--- config.mk ---
export PLATFORM = asap7
export DESIGN_NAME = hazard_scoreboard_unit
export DESIGN_NICKNAME = d
export VERILOG_FILES = /design/src/rtl/hazard_unit_pkg.sv /design/src/rtl/hazard_scoreboard_unit_reg_scoreboard.sv /design/src/rtl/hazard_scoreboard_unit.sv
export SDC_FILE = /design/constraint.sdc
export NUM_CORES = 1
export LEC_CHECK = 0
export ABC_AREA = 1
export BUFFER_PORTS_ARGS = -buffer_cell BUFx4_ASAP7_75t_R
export CAP_MARGIN = 25
export CORE_ASPECT_RATIO = 0.5
export CORE_MARGIN = 2.5
export CORE_UTILIZATION = 55
export CORNER = BC
export CTS_CLUSTER_SIZE = 8
export DETAILED_ROUTE_END_ITERATION = 12
export PLACE_DENSITY = 0.78
export SLEW_MARGIN = 20
export SYNTH_ARGS = -nofsm -noshare
export SYNTH_HDL_FRONTEND = slang
export SYNTH_HIERARCHICAL = 1
export SYNTH_MINIMUM_KEEP_SIZE = 0
export SYNTH_SLANG_ARGS = --single-unit
--- constraint.sdc ---
# times in ps, capacitances in fF
create_clock -name clock -period 451 [get_ports clock]
set_clock_uncertainty 15 [all_clocks]
set_input_delay 112.75 -clock clock [delete_from_list [all_inputs] [get_ports clock]]
set_output_delay 112.75 -clock clock [all_outputs]
set_load 5 [all_outputs]
--- src/rtl/hazard_unit_pkg.sv ---
// Shared types for the ID-stage hazard logic: hazard classes, rs2 usage,
// next-PC source and the scoreboard drain state.
package hazard_unit_pkg;

  typedef enum logic [1:0] {
    HazardNone,
    HazardDecode,
    HazardExecute,
    HazardException
  } hazard_t;

  typedef enum logic {
    Rs2Unused,
    Rs2Used
  } rs_used_t;

  typedef enum logic [1:0] {
    PcPlus4,
    PcBranch,
    PcJump,
    PcTrap
  } pc_src_t;

  typedef enum logic {
    RUN,
    DRAIN
  } scoreboard_state_t;

  localparam int unsigned RegNumDefault     = 32;
  localparam int unsigned MaxPendingDefault = 4;

endpackage

--- src/rtl/hazard_scoreboard_unit_reg_scoreboard.sv ---
// Per-register pending-write tracker for long-latency ops, with an
// outstanding-op counter and a sticky error for unexpected retires.
module reg_scoreboard
  import hazard_unit_pkg::*;
#(
  parameter int unsigned RegNum       = RegNumDefault,
  parameter int unsigned RegAddrWidth = $clog2(RegNum),
  parameter int unsigned MaxPending   = MaxPendingDefault,
  parameter int unsigned CntWidth     = $clog2(MaxPending + 1)
) (
  input  logic                    i_clk,
  input  logic                    i_rst,
  input  logic                    i_set,
  input  logic [RegAddrWidth-1:0] i_set_rd,
  input  logic                    i_wb_valid,
  input  logic [RegAddrWidth-1:0] i_wb_rd,
  input  logic [RegAddrWidth-1:0] i_rs1,
  input  logic [RegAddrWidth-1:0] i_rs2,
  input  logic [RegAddrWidth-1:0] i_rd,
  output logic                    o_pend_rs1,
  output logic                    o_pend_rs2,
  output logic                    o_pend_rd,
  output logic                    o_full,
  output logic                    o_busy,
  output logic [CntWidth-1:0]     o_count,
  output logic                    o_error
);

  logic [RegNum-1:0]   r_pending;
  logic [CntWidth-1:0] r_count;
  logic                r_error;
  logic                w_clr;
  logic                w_bad_wb;

  always_comb begin
    w_clr    = i_wb_valid && (i_wb_rd != '0) && r_pending[i_wb_rd];
    w_bad_wb = i_wb_valid && (i_wb_rd != '0) && !r_pending[i_wb_rd];
  end

  always_ff @(posedge i_clk) begin
    if (i_rst) begin
      r_pending <= '0;
      r_count   <= '0;
      r_error   <= 1'b0;
    end else begin
      if (i_set) r_pending[i_set_rd] <= 1'b1;
      if (w_clr) r_pending[i_wb_rd]  <= 1'b0;
      case ({i_set, w_clr})
        2'b10:   r_count <= r_count + CntWidth'(1);
        2'b01:   r_count <= r_count - CntWidth'(1);
        default: ;
      endcase
      if (w_bad_wb) r_error <= 1'b1;
    end
  end

  // A WAW stall keeps a pending register from being re-issued, so the
  // same register can never be set and cleared in one cycle.
  a_no_set_clr_same_reg: assert property (
    @(posedge i_clk) disable iff (i_rst)
    !(i_set && w_clr && (i_set_rd == i_wb_rd))
  );

  always_comb begin
    o_pend_rs1 = (i_rs1 != '0) && r_pending[i_rs1];
    o_pend_rs2 = (i_rs2 != '0) && r_pending[i_rs2];
    o_pend_rd  = (i_rd  != '0) && r_pending[i_rd];
    o_full     = (r_count == CntWidth'(MaxPending));
    o_busy     = (r_count != '0);
    o_count    = r_count;
    o_error    = r_error;
  end

endmodule

--- src/rtl/hazard_scoreboard_unit.sv ---
// ID-stage hazard unit: base load-use/decode stalls, long-op scoreboard
// stalls, and a drain FSM that delays exception flushes until long ops retire.
module hazard_scoreboard_unit
  import hazard_unit_pkg::*;
#(
  parameter int unsigned RegNum       = RegNumDefault,
  parameter int unsigned RegAddrWidth = $clog2(RegNum),
  parameter int unsigned MaxPending   = MaxPendingDefault,
  parameter int unsigned CntWidth     = $clog2(MaxPending + 1)
) (
  input  logic                    clock,
  input  logic                    reset,
  input  hazard_t                 hazard_type,
  input  rs_used_t                rs_used,
  input  pc_src_t                 pc_src,
  input  logic [RegAddrWidth-1:0] rs1_id,
  input  logic [RegAddrWidth-1:0] rs2_id,
  input  logic [RegAddrWidth-1:0] rd_id,
  input  logic                    reg_we_id,
  input  logic                    long_id,
  input  logic                    store_id,
  input  logic                    issue_id,
  input  logic [RegAddrWidth-1:0] rd_ex,
  input  logic [RegAddrWidth-1:0] rd_mem,
  input  logic                    reg_we_ex,
  input  logic                    reg_we_mem,
  input  logic                    mem_rd_en_ex,
  input  logic                    mem_rd_en_mem,
  input  logic                    rd_complete_ex,
  input  logic                    wb_long_valid,
  input  logic [RegAddrWidth-1:0] wb_long_rd,
  output logic                    stall_if,
  output logic                    stall_id,
  output logic                    flush_id,
  output logic                    flush_ex,
  output logic                    busy,
  output logic [CntWidth-1:0]     pending_count,
  output logic                    sb_error
);

  scoreboard_state_t r_state;
  scoreboard_state_t w_state_next;

  logic w_pend_rs1, w_pend_rs2, w_pend_rd, w_full, w_busy;
  logic w_rs2_used, w_ex_match, w_mem_match;
  logic w_decode_stall, w_exec_stall, w_sb_stall;
  logic w_stall, w_fsm_flush, w_set;

  reg_scoreboard #(
    .RegNum      (RegNum),
    .RegAddrWidth(RegAddrWidth),
    .MaxPending  (MaxPending),
    .CntWidth    (CntWidth)
  ) u_reg_scoreboard (
    .i_clk     (clock),
    .i_rst     (reset),
    .i_set     (w_set),
    .i_set_rd  (rd_id),
    .i_wb_valid(wb_long_valid),
    .i_wb_rd   (wb_long_rd),
    .i_rs1     (rs1_id),
    .i_rs2     (rs2_id),
    .i_rd      (rd_id),
    .o_pend_rs1(w_pend_rs1),
    .o_pend_rs2(w_pend_rs2),
    .o_pend_rd (w_pend_rd),
    .o_full    (w_full),
    .o_busy    (w_busy),
    .o_count   (pending_count),
    .o_error   (sb_error)
  );

  always_comb begin
    w_rs2_used  = (rs_used == Rs2Used);
    w_ex_match  = (rd_ex != '0) &&
                  ((rs1_id == rd_ex) || (w_rs2_used && (rs2_id == rd_ex)));
    w_mem_match = (rd_mem != '0) &&
                  ((rs1_id == rd_mem) || (w_rs2_used && (rs2_id == rd_mem)));

    w_decode_stall = (hazard_type == HazardDecode) &&
                     ((w_ex_match && reg_we_ex && !rd_complete_ex) ||
                      (w_mem_match && reg_we_mem && mem_rd_en_mem));
    w_exec_stall   = (hazard_type == HazardExecute) && mem_rd_en_ex && (rd_ex != '0) &&
                     ((rs1_id == rd_ex) ||
                      (w_rs2_used && !store_id && (rs2_id == rd_ex)));
    w_sb_stall     = issue_id &&
                     (w_pend_rs1 || (w_rs2_used && w_pend_rs2) ||
                      (reg_we_id && w_pend_rd) || (long_id && w_full));
  end

  always_ff @(posedge clock) begin
    if (reset) r_state <= RUN;
    else       r_state <= w_state_next;
  end

  always_comb begin
    w_state_next = r_state;
    w_stall      = 1'b0;
    w_fsm_flush  = 1'b0;
    case (r_state)
      RUN: begin
        if (hazard_type == HazardException) begin
          if (!w_busy) begin
            w_fsm_flush = 1'b1;
          end else begin
            w_stall      = 1'b1;
            w_state_next = DRAIN;
          end
        end else if (w_sb_stall || w_decode_stall || w_exec_stall) begin
          w_stall = 1'b1;
        end
      end
      DRAIN: begin
        if (!w_busy) begin
          w_fsm_flush  = 1'b1;
          w_state_next = RUN;
        end else begin
          w_stall = 1'b1;
        end
      end
      default: w_state_next = RUN;
    endcase
  end

  always_comb begin
    stall_if = w_stall;
    stall_id = w_stall;
    flush_ex = w_stall || w_fsm_flush;
    flush_id = w_fsm_flush || (pc_src != PcPlus4);
    busy     = w_busy;
    // Only an instruction that actually leaves ID in RUN claims its rd.
    w_set    = issue_id && long_id && reg_we_id && (rd_id != '0) &&
               !stall_id && !flush_id && (r_state == RUN);
  end

endmodule

==> impl_metrics.env, run 1 <==
export IMPL_sw_frac_of_total=0.340
export IMPL_power_switching_uw=119
export IMPL_start_util=0.581
export IMPL_clock_sinks=37
export IMPL_grtUsageTotal=0.0803
export IMPL_area_growth_pct=15.9
export IMPL_netlist_area_sq_um=64.7
export IMPL_setup_viol=2
export IMPL_cts_made_buffers=5
export IMPL_vias=5769
export IMPL_drc=0
export IMPL_grt_pass1_vias=5174
export IMPL_die_width_um=20.3
export IMPL_cp_num_buf_inv=3
export IMPL_async_flop_share=0
export IMPL_antennaDiodeCount=0
export IMPL_grt_max_degree=37
export IMPL_grt_pass1_wl_um=2680
export IMPL_vdd_drop_max_mv=2.50
export IMPL_slew_headroom=0.460
export IMPL_final_nets=739
export IMPL_cp_end_kind="output port"
export IMPL_die_y_um=12.7
export IMPL_root_buffer="BUFx4"
export IMPL_cp_top_family="compound AO/OA/AOI/OAI gates"
export IMPL_drtIter0Drc=100
export IMPL_synth_cell_types=35
export IMPL_setup_tns_ps=-1.82
export IMPL_wl_um=1770
export IMPL_grt_overflow_total=0
export IMPL_hp_class="reg -> reg"
export IMPL_path_class="in -> out"
export IMPL_power_leakage_uw=0.0508
export IMPL_num_rows=27
export IMPL_mostFrequentLayoutCells="AO21x1, INVx1, NAND2x1, NOR2x1, BUFx4"
export IMPL_p_per_area_mw_per_mm2=4650
export IMPL_yosysWarnings=33
export IMPL_violations="negative setup slack"
export IMPL_place_area_sq_um=72.4
export IMPL_numPortBuffers=55
export IMPL_finalCriticalPeriod_ps=452
export IMPL_cts_buffer_depth=2
export IMPL_p_seq_frac=0.354
export IMPL_maxCapViolations=0
export IMPL_hold_buffers=0
export IMPL_place_congestion=0.589
export IMPL_worstPathArrival_ps=324
export IMPL_cp_cell_sequence="BUFx12f -> BUFx6f -> OA21x2 -> OA21x2 -> OR3x1 -> OA211x2 -> OAI21x1 -> OAI21x1 -> AOI21x1 -> NAND2x1 -> AO21x1 -> AOI21x1 -> NAND2x2 -> AND2x4 -> BUFx6f"
export IMPL_final_cell_area_sq_um=75.0
export IMPL_slowest_delay_ps=26
export IMPL_fmax_mhz=2210
export IMPL_ys_flop_type="DFFHQNx1"
export IMPL_detail_route_antenna_nets=0
export IMPL_yosysSeqAreaShare=0.167
export IMPL_path_clk_slew_ps=20
export IMPL_p_clk_frac=0.278
export IMPL_hpwl_um=1410
export IMPL_avgSynthCellArea_sq_um=0.104
export IMPL_die_area_sq_um=258
export IMPL_synthCells=622
export IMPL_core_area_sq_um=111
export IMPL_viasPerCell=7.72
export IMPL_worst_slack_ps=-0.941
export IMPL_min_period_over_period=1.00
export IMPL_rsz0062_at_grt="true"
export IMPL_cp_max_fo=8
export IMPL_dr_pass1_iters=3
export IMPL_critPathSlowestCell="OA211x2"
export IMPL_clock_latency_ps=43
export IMPL_tightest_slew_ps=173
export IMPL_pwr_share_comb=0.367
export IMPL_finalHoldViolCount=0
export IMPL_worstPathRequired_ps=323
export IMPL_tritoncts="done"
export IMPL_io_pins=56
export IMPL_ys_ff_latch=37
export IMPL_crit_path_start_kind="input pin"
export IMPL_p_int_uw=230
export IMPL_status="complete, but fails checks"
export IMPL_final_max_slew_viol_count=0
export IMPL_wl_per_cell_um=2.37
export IMPL_place_ws_ps=-19.8
export IMPL_syn_nets=669
export IMPL_total_power_uw=349
export IMPL_layout_cells_most_common="AO21x1"
export IMPL_layout_drive_gt1_share=0.297
export IMPL_htreeDepth=2
==> worst paths after layout <==
path                                                     start  slack (ps)                       endpoint  cells past startpoint
worst max-delay path                                 rs1_id[0]        -0.9                       stall_if                     15
worst min-delay path                  u_reg_scoreboard/o_error          32       u_reg_scoreboard/o_error                      2
worst max register to register  u_reg_scoreboard/r_pending[27]          67  u_reg_scoreboard/r_pending[6]                     19
worst min register to register        u_reg_scoreboard/o_error          32       u_reg_scoreboard/o_error                      2
==> flip-flops by register name (all words and copies together), names as in the netlist <==
name and flops:
u_reg_scoreboard/r_pending 32, r_state 1, u_reg_scoreboard/o_count 3, u_reg_scoreboard/o_error 1
==> cells by family (layout without fill, tap and decap cells) <==
family,after synthesis,in the layout,share of synthesized area
compound gates,248,248,0.400
simple gates,189,189,0.269
buf+inv,127,198,0.110
flops,37,37,0.167
xor+xnor,21,21,0.0536
==> synth_stat cells (2+ instances only) <==
master    count  area share
XNOR2x2       2      0.0050
XOR2x2       12       0.030
AO21x1       94        0.13
NOR2x1       60       0.081
OA21x2       36       0.057
AOI22x1       2      0.0045
AO221x1       3      0.0068
AND2x2        8       0.011
NAND3x1       7       0.017
OA211x2      32       0.058
XOR2x1        7       0.019
OR3x1         6      0.0081
NAND2x1      76        0.10
INVx1        93       0.063
OR4x1         2      0.0032
BUFx3        10       0.014
DFFHQNx1     37        0.17
NOR2x2        2      0.0045
AND3x1       22       0.030
BUFx2        17       0.019
INVx2         2      0.0018
OAI21x1      38       0.068
AOI21x1      37       0.067
AO32x1        4      0.0072
BUFx6f        3      0.0068
==> repair_timing <==
action / in CTS / in global routing
resized for setup: 17 / 3
setup buffers: 4 / 3
gates cloned: 3 / 0
pin swaps: 6 / 7
endpoints found under the setup margin: 3 / 3
==> worst reg2reg max path, stage by stage (launching register included) <==
cell	delay (ps)
DFFHQNx1	52
INVx1	22
OA21x2	21
OA21x2	12
OA21x2	16
AO21x1	15
AO21x1	16
OAI22x1	11
INVx1	9
AOI22x1	11
NAND2x1	7
AO21x1	16
AOI21x1	14
NAND2x2	10
BUFx3	14
BUFx3	12
AOI21x1	22
AND3x1	41
AO21x1	20
OA211x2	20
==> through the flow <==
step,cells,hold slack (ps),util
5_1_grt,747,34.6,0.673
2_1_floorplan,622,30.3,-
4_1_cts,744,32.6,0.670
3_5_place_dp,729,32.1,0.650
6_report,747,32.0,0.673
3_3_place_gp,729,31.7,0.650
==> final cells by class <==
cell class,instances,area [sq um]
Timing Repair Buffer,93,10.2
Timing Repair inverter,1,0.0875
Multi-Input combinational cell,458,46.8
Fill cell,646,36.4
Clock buffer,6,0.744
Clock inverter,2,0.204
Inverter,96,4.53
Tap cell,54,1.57
Sequential cell,37,10.8
==> power groups by stage <==
| stage | logic (uW) | registers (uW) | clock network (uW) |
|---|---|---|---|
| final | 128 | 124 | 97.0 |
| after global placement | 121 | 129 | 0 |
| after detailed placement | 121 | 129 | 0 |
| after global routing | 133 | 124 | 100 |
| after floorplan | 88.8 | 129 | 0 |
| after CTS | 127 | 124 | 96.3 |
==> routing by layer <==
layer / wire length [um] / up-vias / global-route usage / part of all wire
M1: - / 2210 / - / -
M2: 703 / 3031 / 0.207 / 0.40
M3: 716 / 504 / 0.136 / 0.40
M4: 324 / 22 / 0.0373 / 0.18
M5: 23 / 2 / 0.0107 / 0.013
M6: 3 / 0 / 0 / 0.0017
M7: 0 / - / 0 / 0
(Power assumes the default switching activity.)
==> run 2, diff against run 1 <==
Settings changed: CELL_PAD_IN_SITES_DETAIL_PLACEMENT from default to 1, CELL_PAD_IN_SITES_GLOBAL_PLACEMENT from default to 1, CORE_UTILIZATION 55 to 41, PLACE_DENSITY 0.78 to 0.77.
==> impl_metrics.env, run 2 (synthesis results as in run 1) <==
export IMPL_die_area_sq_um=316
export IMPL_seq_area_sq_um=10.8
export IMPL_clock_sinks=37
export IMPL_path_clk_slew_ps=20
export IMPL_slew_headroom=0.413
export IMPL_grt_overflow_total=0
export IMPL_final_max_slew_viol_count=0
export IMPL_setup_viol=0
export IMPL_hp_class="reg -> reg"
export IMPL_core_area_sq_um=153
export IMPL_hold_buffers=0
export IMPL_regMostFlops="u_reg_scoreboard/r_pending"
export IMPL_antennaDiodeCount=0
export IMPL_finalCriticalPeriod_ps=449
export IMPL_clock_latency_ps=43
export IMPL_hpwl_um=1570
export IMPL_grt_pass1_vias=5410
export IMPL_area_growth_pct=17.4
export IMPL_layout_cells_most_common="AO21x1"
export IMPL_final_nets=744
export IMPL_finalHoldViolCount=0
export IMPL_drc=0
export IMPL_final_core_util=0.496
export IMPL_worstPathArrival_ps=322
export IMPL_wl_um=2010
export IMPL_dr_pass1_iters=5
export IMPL_cts_buffer_depth=2
export IMPL_maxCapViolations=0
export IMPL_die_y_um=13.9
export IMPL_fmax_mhz=2220
export IMPL_multiInputGateArea_sq_um=46.8
export IMPL_rsz0062_at_grt="true"
export IMPL_drtIter0Drc=160
export IMPL_htreeDepth=2
export IMPL_largest_reg_flops=32
export IMPL_vias=5758
export IMPL_path_class="in -> out"
export IMPL_cp_max_fo=6
export IMPL_grt_max_degree=37
export IMPL_layout_drive_gt1_share=0.302
export IMPL_tritoncts="done"
export IMPL_root_buffer="BUFx4"
export IMPL_total_power_uw=338
export IMPL_cts_made_buffers=5
export IMPL_tightest_slew_ps=188
export IMPL_mostFrequentLayoutCells="AO21x1, INVx1, NAND2x1, NOR2x1, BUFx4"
export IMPL_num_rows=32
export IMPL_grtUsageTotal=0.0754
export IMPL_instances_no_fill=762
export IMPL_p_per_area_mw_per_mm2=4450
export IMPL_crit_path_start_kind="input pin"
export IMPL_io_pins=56
export IMPL_power_leakage_uw=0.0514
export IMPL_fill_cells=1132
export IMPL_grt_pass1_wl_um=3020
export IMPL_place_congestion=0.609
export IMPL_worstPathRequired_ps=323
export IMPL_viasPerCell=7.56
export IMPL_min_period_over_period=0.997
export IMPL_wl_per_cell_um=2.63
export IMPL_detail_route_antenna_nets=0
export IMPL_cp_end_kind="output port"
export IMPL_start_util=0.423
export IMPL_numPortBuffers=55
export IMPL_vdd_drop_max_mv=1.91
export IMPL_status="completed"
export IMPL_die_width_um=22.8
export IMPL_dpl_cell_count=744
run 2: cell count changes in the layout (fill, tap and decap cells not counted), moves of 2 or more:
cell     previous run  this run
INVx5               2         0
BUFx6f             16        14
BUFx12f             2         5
INVx3               1         3
BUFx3              22        27
run 2: area by class of cell:
class / count / share of cell area
Multi-Input combinational cell: 458 / 0.617
Timing Repair Buffer: 98 / 0.145
Sequential cell: 37 / 0.142
Inverter: 96 / 0.0601
Tap cell: 64 / 0.0246
Clock buffer: 5 / 0.00672
Clock inverter: 3 / 0.00345
Timing Repair inverter: 1 / 0.00115
run 2: final timing paths:
path                                  startpoint                            end  slack (ps)  cells after the start
hold reg to reg         u_reg_scoreboard/o_error       u_reg_scoreboard/o_error          32                      2
setup reg to reg  u_reg_scoreboard/r_pending[27]  u_reg_scoreboard/r_pending[2]          78                     18
hold / removal          u_reg_scoreboard/o_error       u_reg_scoreboard/o_error          32                      2
setup / recovery                       rs2_id[0]                       stall_if           2                     16
run 2: stage by stage:
step | area, sq um | TNS [ps] | hold WS [ps] | setup WS (ps)
after floorplan | 65.3 | 0 | 30.3 | 0.329
after global placement | 73.1 | -61.0 | 30.9 | -20.3
after detailed placement | 73.1 | -122 | 31.3 | -23.7
after CTS | 75.8 | -0.879 | 31.9 | -0.486
after global routing | 76.0 | -12.9 | 34.6 | -6.60
final | 76.0 | 0 | 31.6 | 1.55
run 2: repair_timing:
item	CTS	global route
pin swaps	19	5
setup buffers	8	0
gates resized for setup	28	2
cloned	3	0
endpoints found under the setup margin	3	3
run 2: critical path, cell delays in order:
cell and delay [ps]:
BUFx12f 12, BUFx12f 14, BUFx12f 12, NAND2x2 5, AO32x1 20, AO21x1 15, AO21x1 18, OAI22x1 9
INVx1 8, AOI22x1 12, NAND2x1 7, AO21x1 16, AOI21x1 13, NAND2x2 9, AND2x4 17, BUFx6f 13
run 2: power breakdown:
group	switching (uW)	total [uW]	internal, uW	leakage, uW
clock	51.5	82.7	31.2	0.000576
sequential	0.342	124	123	0.00610
combinational	68.1	132	63.8	0.0448
total	120	338	218	0.0514
run 2: per-layer routing:
layer / vias to the layer above / part of all wire / wire (um) / global-route usage
M3: 390 / 0.42 / 842 / 0.134
M4: 29 / 0.15 / 304 / 0.0406
M2: 3121 / 0.41 / 823 / 0.181
M7: - / 0 / 0 / 0
M5: 0 / 0.018 / 36 / 0.0117
M1: 2218 / - / - / -
M6: 0 / 0 / 0 / 0
==> run 3, diff against run 2 <==
Settings changed: GPL_TIMING_DRIVEN from default to 0.
==> impl_metrics.env, run 3 (synthesis results as in run 1) <==
export IMPL_start_util=0.423
export IMPL_cp_cell_sequence="BUFx12f -> BUFx12f -> OA21x2 -> OA21x2 -> AO21x1 -> OAI21x1 -> NOR2x1 -> AO21x1 -> NAND2x1 -> OAI21x1 -> AOI21x1 -> NAND2x1 -> AO21x1 -> AOI21x1 -> NAND2x2 -> AND2x4 -> BUFx6f -> BUFx6f"
export IMPL_grt_pass1_wl_um=2950
export IMPL_maxCapViolations=0
export IMPL_htreeDepth=2
export IMPL_clock_sinks=37
export IMPL_pwr_share_comb=0.358
export IMPL_drtIter0Drc=134
export IMPL_cp_num_buf_inv=4
export IMPL_slowest_delay_ps=17
export IMPL_slew_headroom=0.769
export IMPL_dpl_cell_count=740
export IMPL_num_rows=32
export IMPL_clock_latency_ps=44
export IMPL_wl_um=1990
export IMPL_tritoncts="done"
export IMPL_fmax_mhz=2160
export IMPL_drc=0
export IMPL_worst_slack_ps=-11.2
export IMPL_crit_path_start_kind="input pin"
export IMPL_cts_buffer_depth=2
export IMPL_status="complete, but fails checks"
export IMPL_antennaDiodeCount=0
export IMPL_min_period_over_period=1.02
export IMPL_seq_area_sq_um=10.8
export IMPL_dr_pass1_iters=4
export IMPL_hold_buffers=0
export IMPL_worstPathArrival_ps=334
export IMPL_grt_overflow_total=0
export IMPL_p_int_uw=249
export IMPL_layout_cells_most_common="AO21x1"
export IMPL_vdd_drop_max_mv=2.56
export IMPL_grt_pass1_vias=5215
export IMPL_viasPerCell=7.54
export IMPL_reg2regPathDepth=19
export IMPL_setup_tns_ps=-19.6
export IMPL_cp_top_family="compound AO/OA/AOI/OAI gates"
export IMPL_total_power_uw=366
export IMPL_numPortBuffers=54
export IMPL_cp_end_kind="output port"
export IMPL_largest_reg_flops=32
export IMPL_layout_drive_gt1_share=0.295
export IMPL_regMostFlops="u_reg_scoreboard/r_pending"
export IMPL_rsz0062_at_grt="true"
export IMPL_power_switching_uw=117
export IMPL_mostFrequentLayoutCells="AO21x1, INVx1, NAND2x1, NOR2x1, BUFx4"
export IMPL_finalHoldViolCount=0
export IMPL_power_leakage_uw=0.0512
export IMPL_io_pins=56
export IMPL_grtUsageTotal=0.0743
export IMPL_core_area_sq_um=153
export IMPL_fill_cells=1107
export IMPL_hpwl_um=1640
export IMPL_hp_class="reg -> reg"
export IMPL_worstPathRequired_ps=323
export IMPL_sw_frac_of_total=0.319
export IMPL_vias=5698
export IMPL_whs_path_depth=2
export IMPL_setup_viol=2
export IMPL_tightest_slew_ps=73.8
export IMPL_m3_usage=0.131
export IMPL_grt_max_degree=13
export IMPL_die_y_um=13.9
export IMPL_p_clk_frac=0.304
export IMPL_critPathSlowestCell="AO21x1"
export IMPL_die_width_um=22.8
export IMPL_die_area_sq_um=316
export IMPL_whs_ps=31.8
export IMPL_root_buffer="BUFx4"
export IMPL_use_m4=0.0270
export IMPL_wl_per_cell_um=2.63
export IMPL_grt_util_m2=0.190
export IMPL_place_ws_ps=-41.0
export IMPL_worst_path_stages=18
export IMPL_busiest_layer="M2"
export IMPL_multiInputGateArea_sq_um=46.8
export IMPL_p_per_area_mw_per_mm2=4840
export IMPL_finalCriticalPeriod_ps=462
export IMPL_place_congestion=0.588
export IMPL_instances_no_fill=756
export IMPL_crit_top_cell="AO21x1"
export IMPL_cp_max_fo=5
export IMPL_area_growth_pct=16.8
export IMPL_final_max_slew_viol_count=0
export IMPL_violations="negative setup slack"
export IMPL_detail_route_antenna_nets=0
export IMPL_p_seq_frac=0.339
export IMPL_path_class="in -> out"
export IMPL_final_nets=738
export IMPL_cts_made_buffers=5
export IMPL_path_clk_slew_ps=19
run 3: cell count changes in the layout (fill, tap and decap cells not counted), sizes merged:
cell  change
INV       -2
BUF       -4
run 3: power groups by stage:
stage | Combinational (uW) | Clock [uW] | Sequential (uW)
6_report | 131 | 111 | 124
5_1_grt | 136 | 115 | 124
4_1_cts | 127 | 112 | 124
3_5_place_dp | 123 | 0 | 129
3_3_place_gp | 123 | 0 | 129
2_1_floorplan | 88.8 | 0 | 129
run 3: per-layer routing:
layer  vias up  routed length [um]
M7           -                   0
M6           0                   0
M5           0                  41
M4          25                 234
M3         346                 827
M2        3119                 881
M1        2208                   -
run 3: area by class of cell:
type	count	share of cell area
multi-input combinational	458	0.619
sequential	37	0.143
timing repair buffer	64	0.0912
inverter	96	0.0608
buffer	28	0.0453
tap	64	0.0247
clock buffer	7	0.0141
timing repair inverter	1	0.00116
clock inverter	1	0.000965
run 3: worst reg2reg max path, stage delays in order (launching register included):
cell and delay, ps:
DFFHQNx1 51, INVx1 19, OA21x2 20, OA21x2 12, OA21x2 16, AO21x1 16
AO21x1 16, OAI22x1 10, INVx1 9, AOI22x1 11, NAND2x1 7, AO21x1 16
AOI21x1 13, NAND2x2 8, BUFx3 15, BUFx3 13, AOI21x1 23, AND3x1 49
AO21x1 21, OA211x2 20
run 3: path summary, 6_finish.rpt:
path	start	to	slack, ps
setup / recovery	rs1_id[0]	stall_if	-11
hold / removal	u_reg_scoreboard/o_error	u_reg_scoreboard/o_error	32
setup reg to reg	u_reg_scoreboard/r_pending[27]	u_reg_scoreboard/r_pending[7]	63
hold reg to reg	u_reg_scoreboard/o_error	u_reg_scoreboard/o_error	32
run 3: what timing repair did:
| item | 4_1_cts | 5_1_grt |
|---|---|---|
| hold endpoints to repair | 0 | 0 |
| gates cloned | 1 | 1 |
| pin swaps | 7 | 7 |
| endpoints found under the setup margin | 3 | 3 |
| setup buffers | 4 | 5 |
| gates resized for setup | 23 | 12 |
run 3: through the flow:
step                      utilization  instance area, sq um
after floorplan                     -                  65.3
after global placement          0.475                  72.7
after detailed placement        0.475                  72.7
after CTS                       0.486                  74.4
after global routing            0.494                  75.6
final                           0.494                  75.6
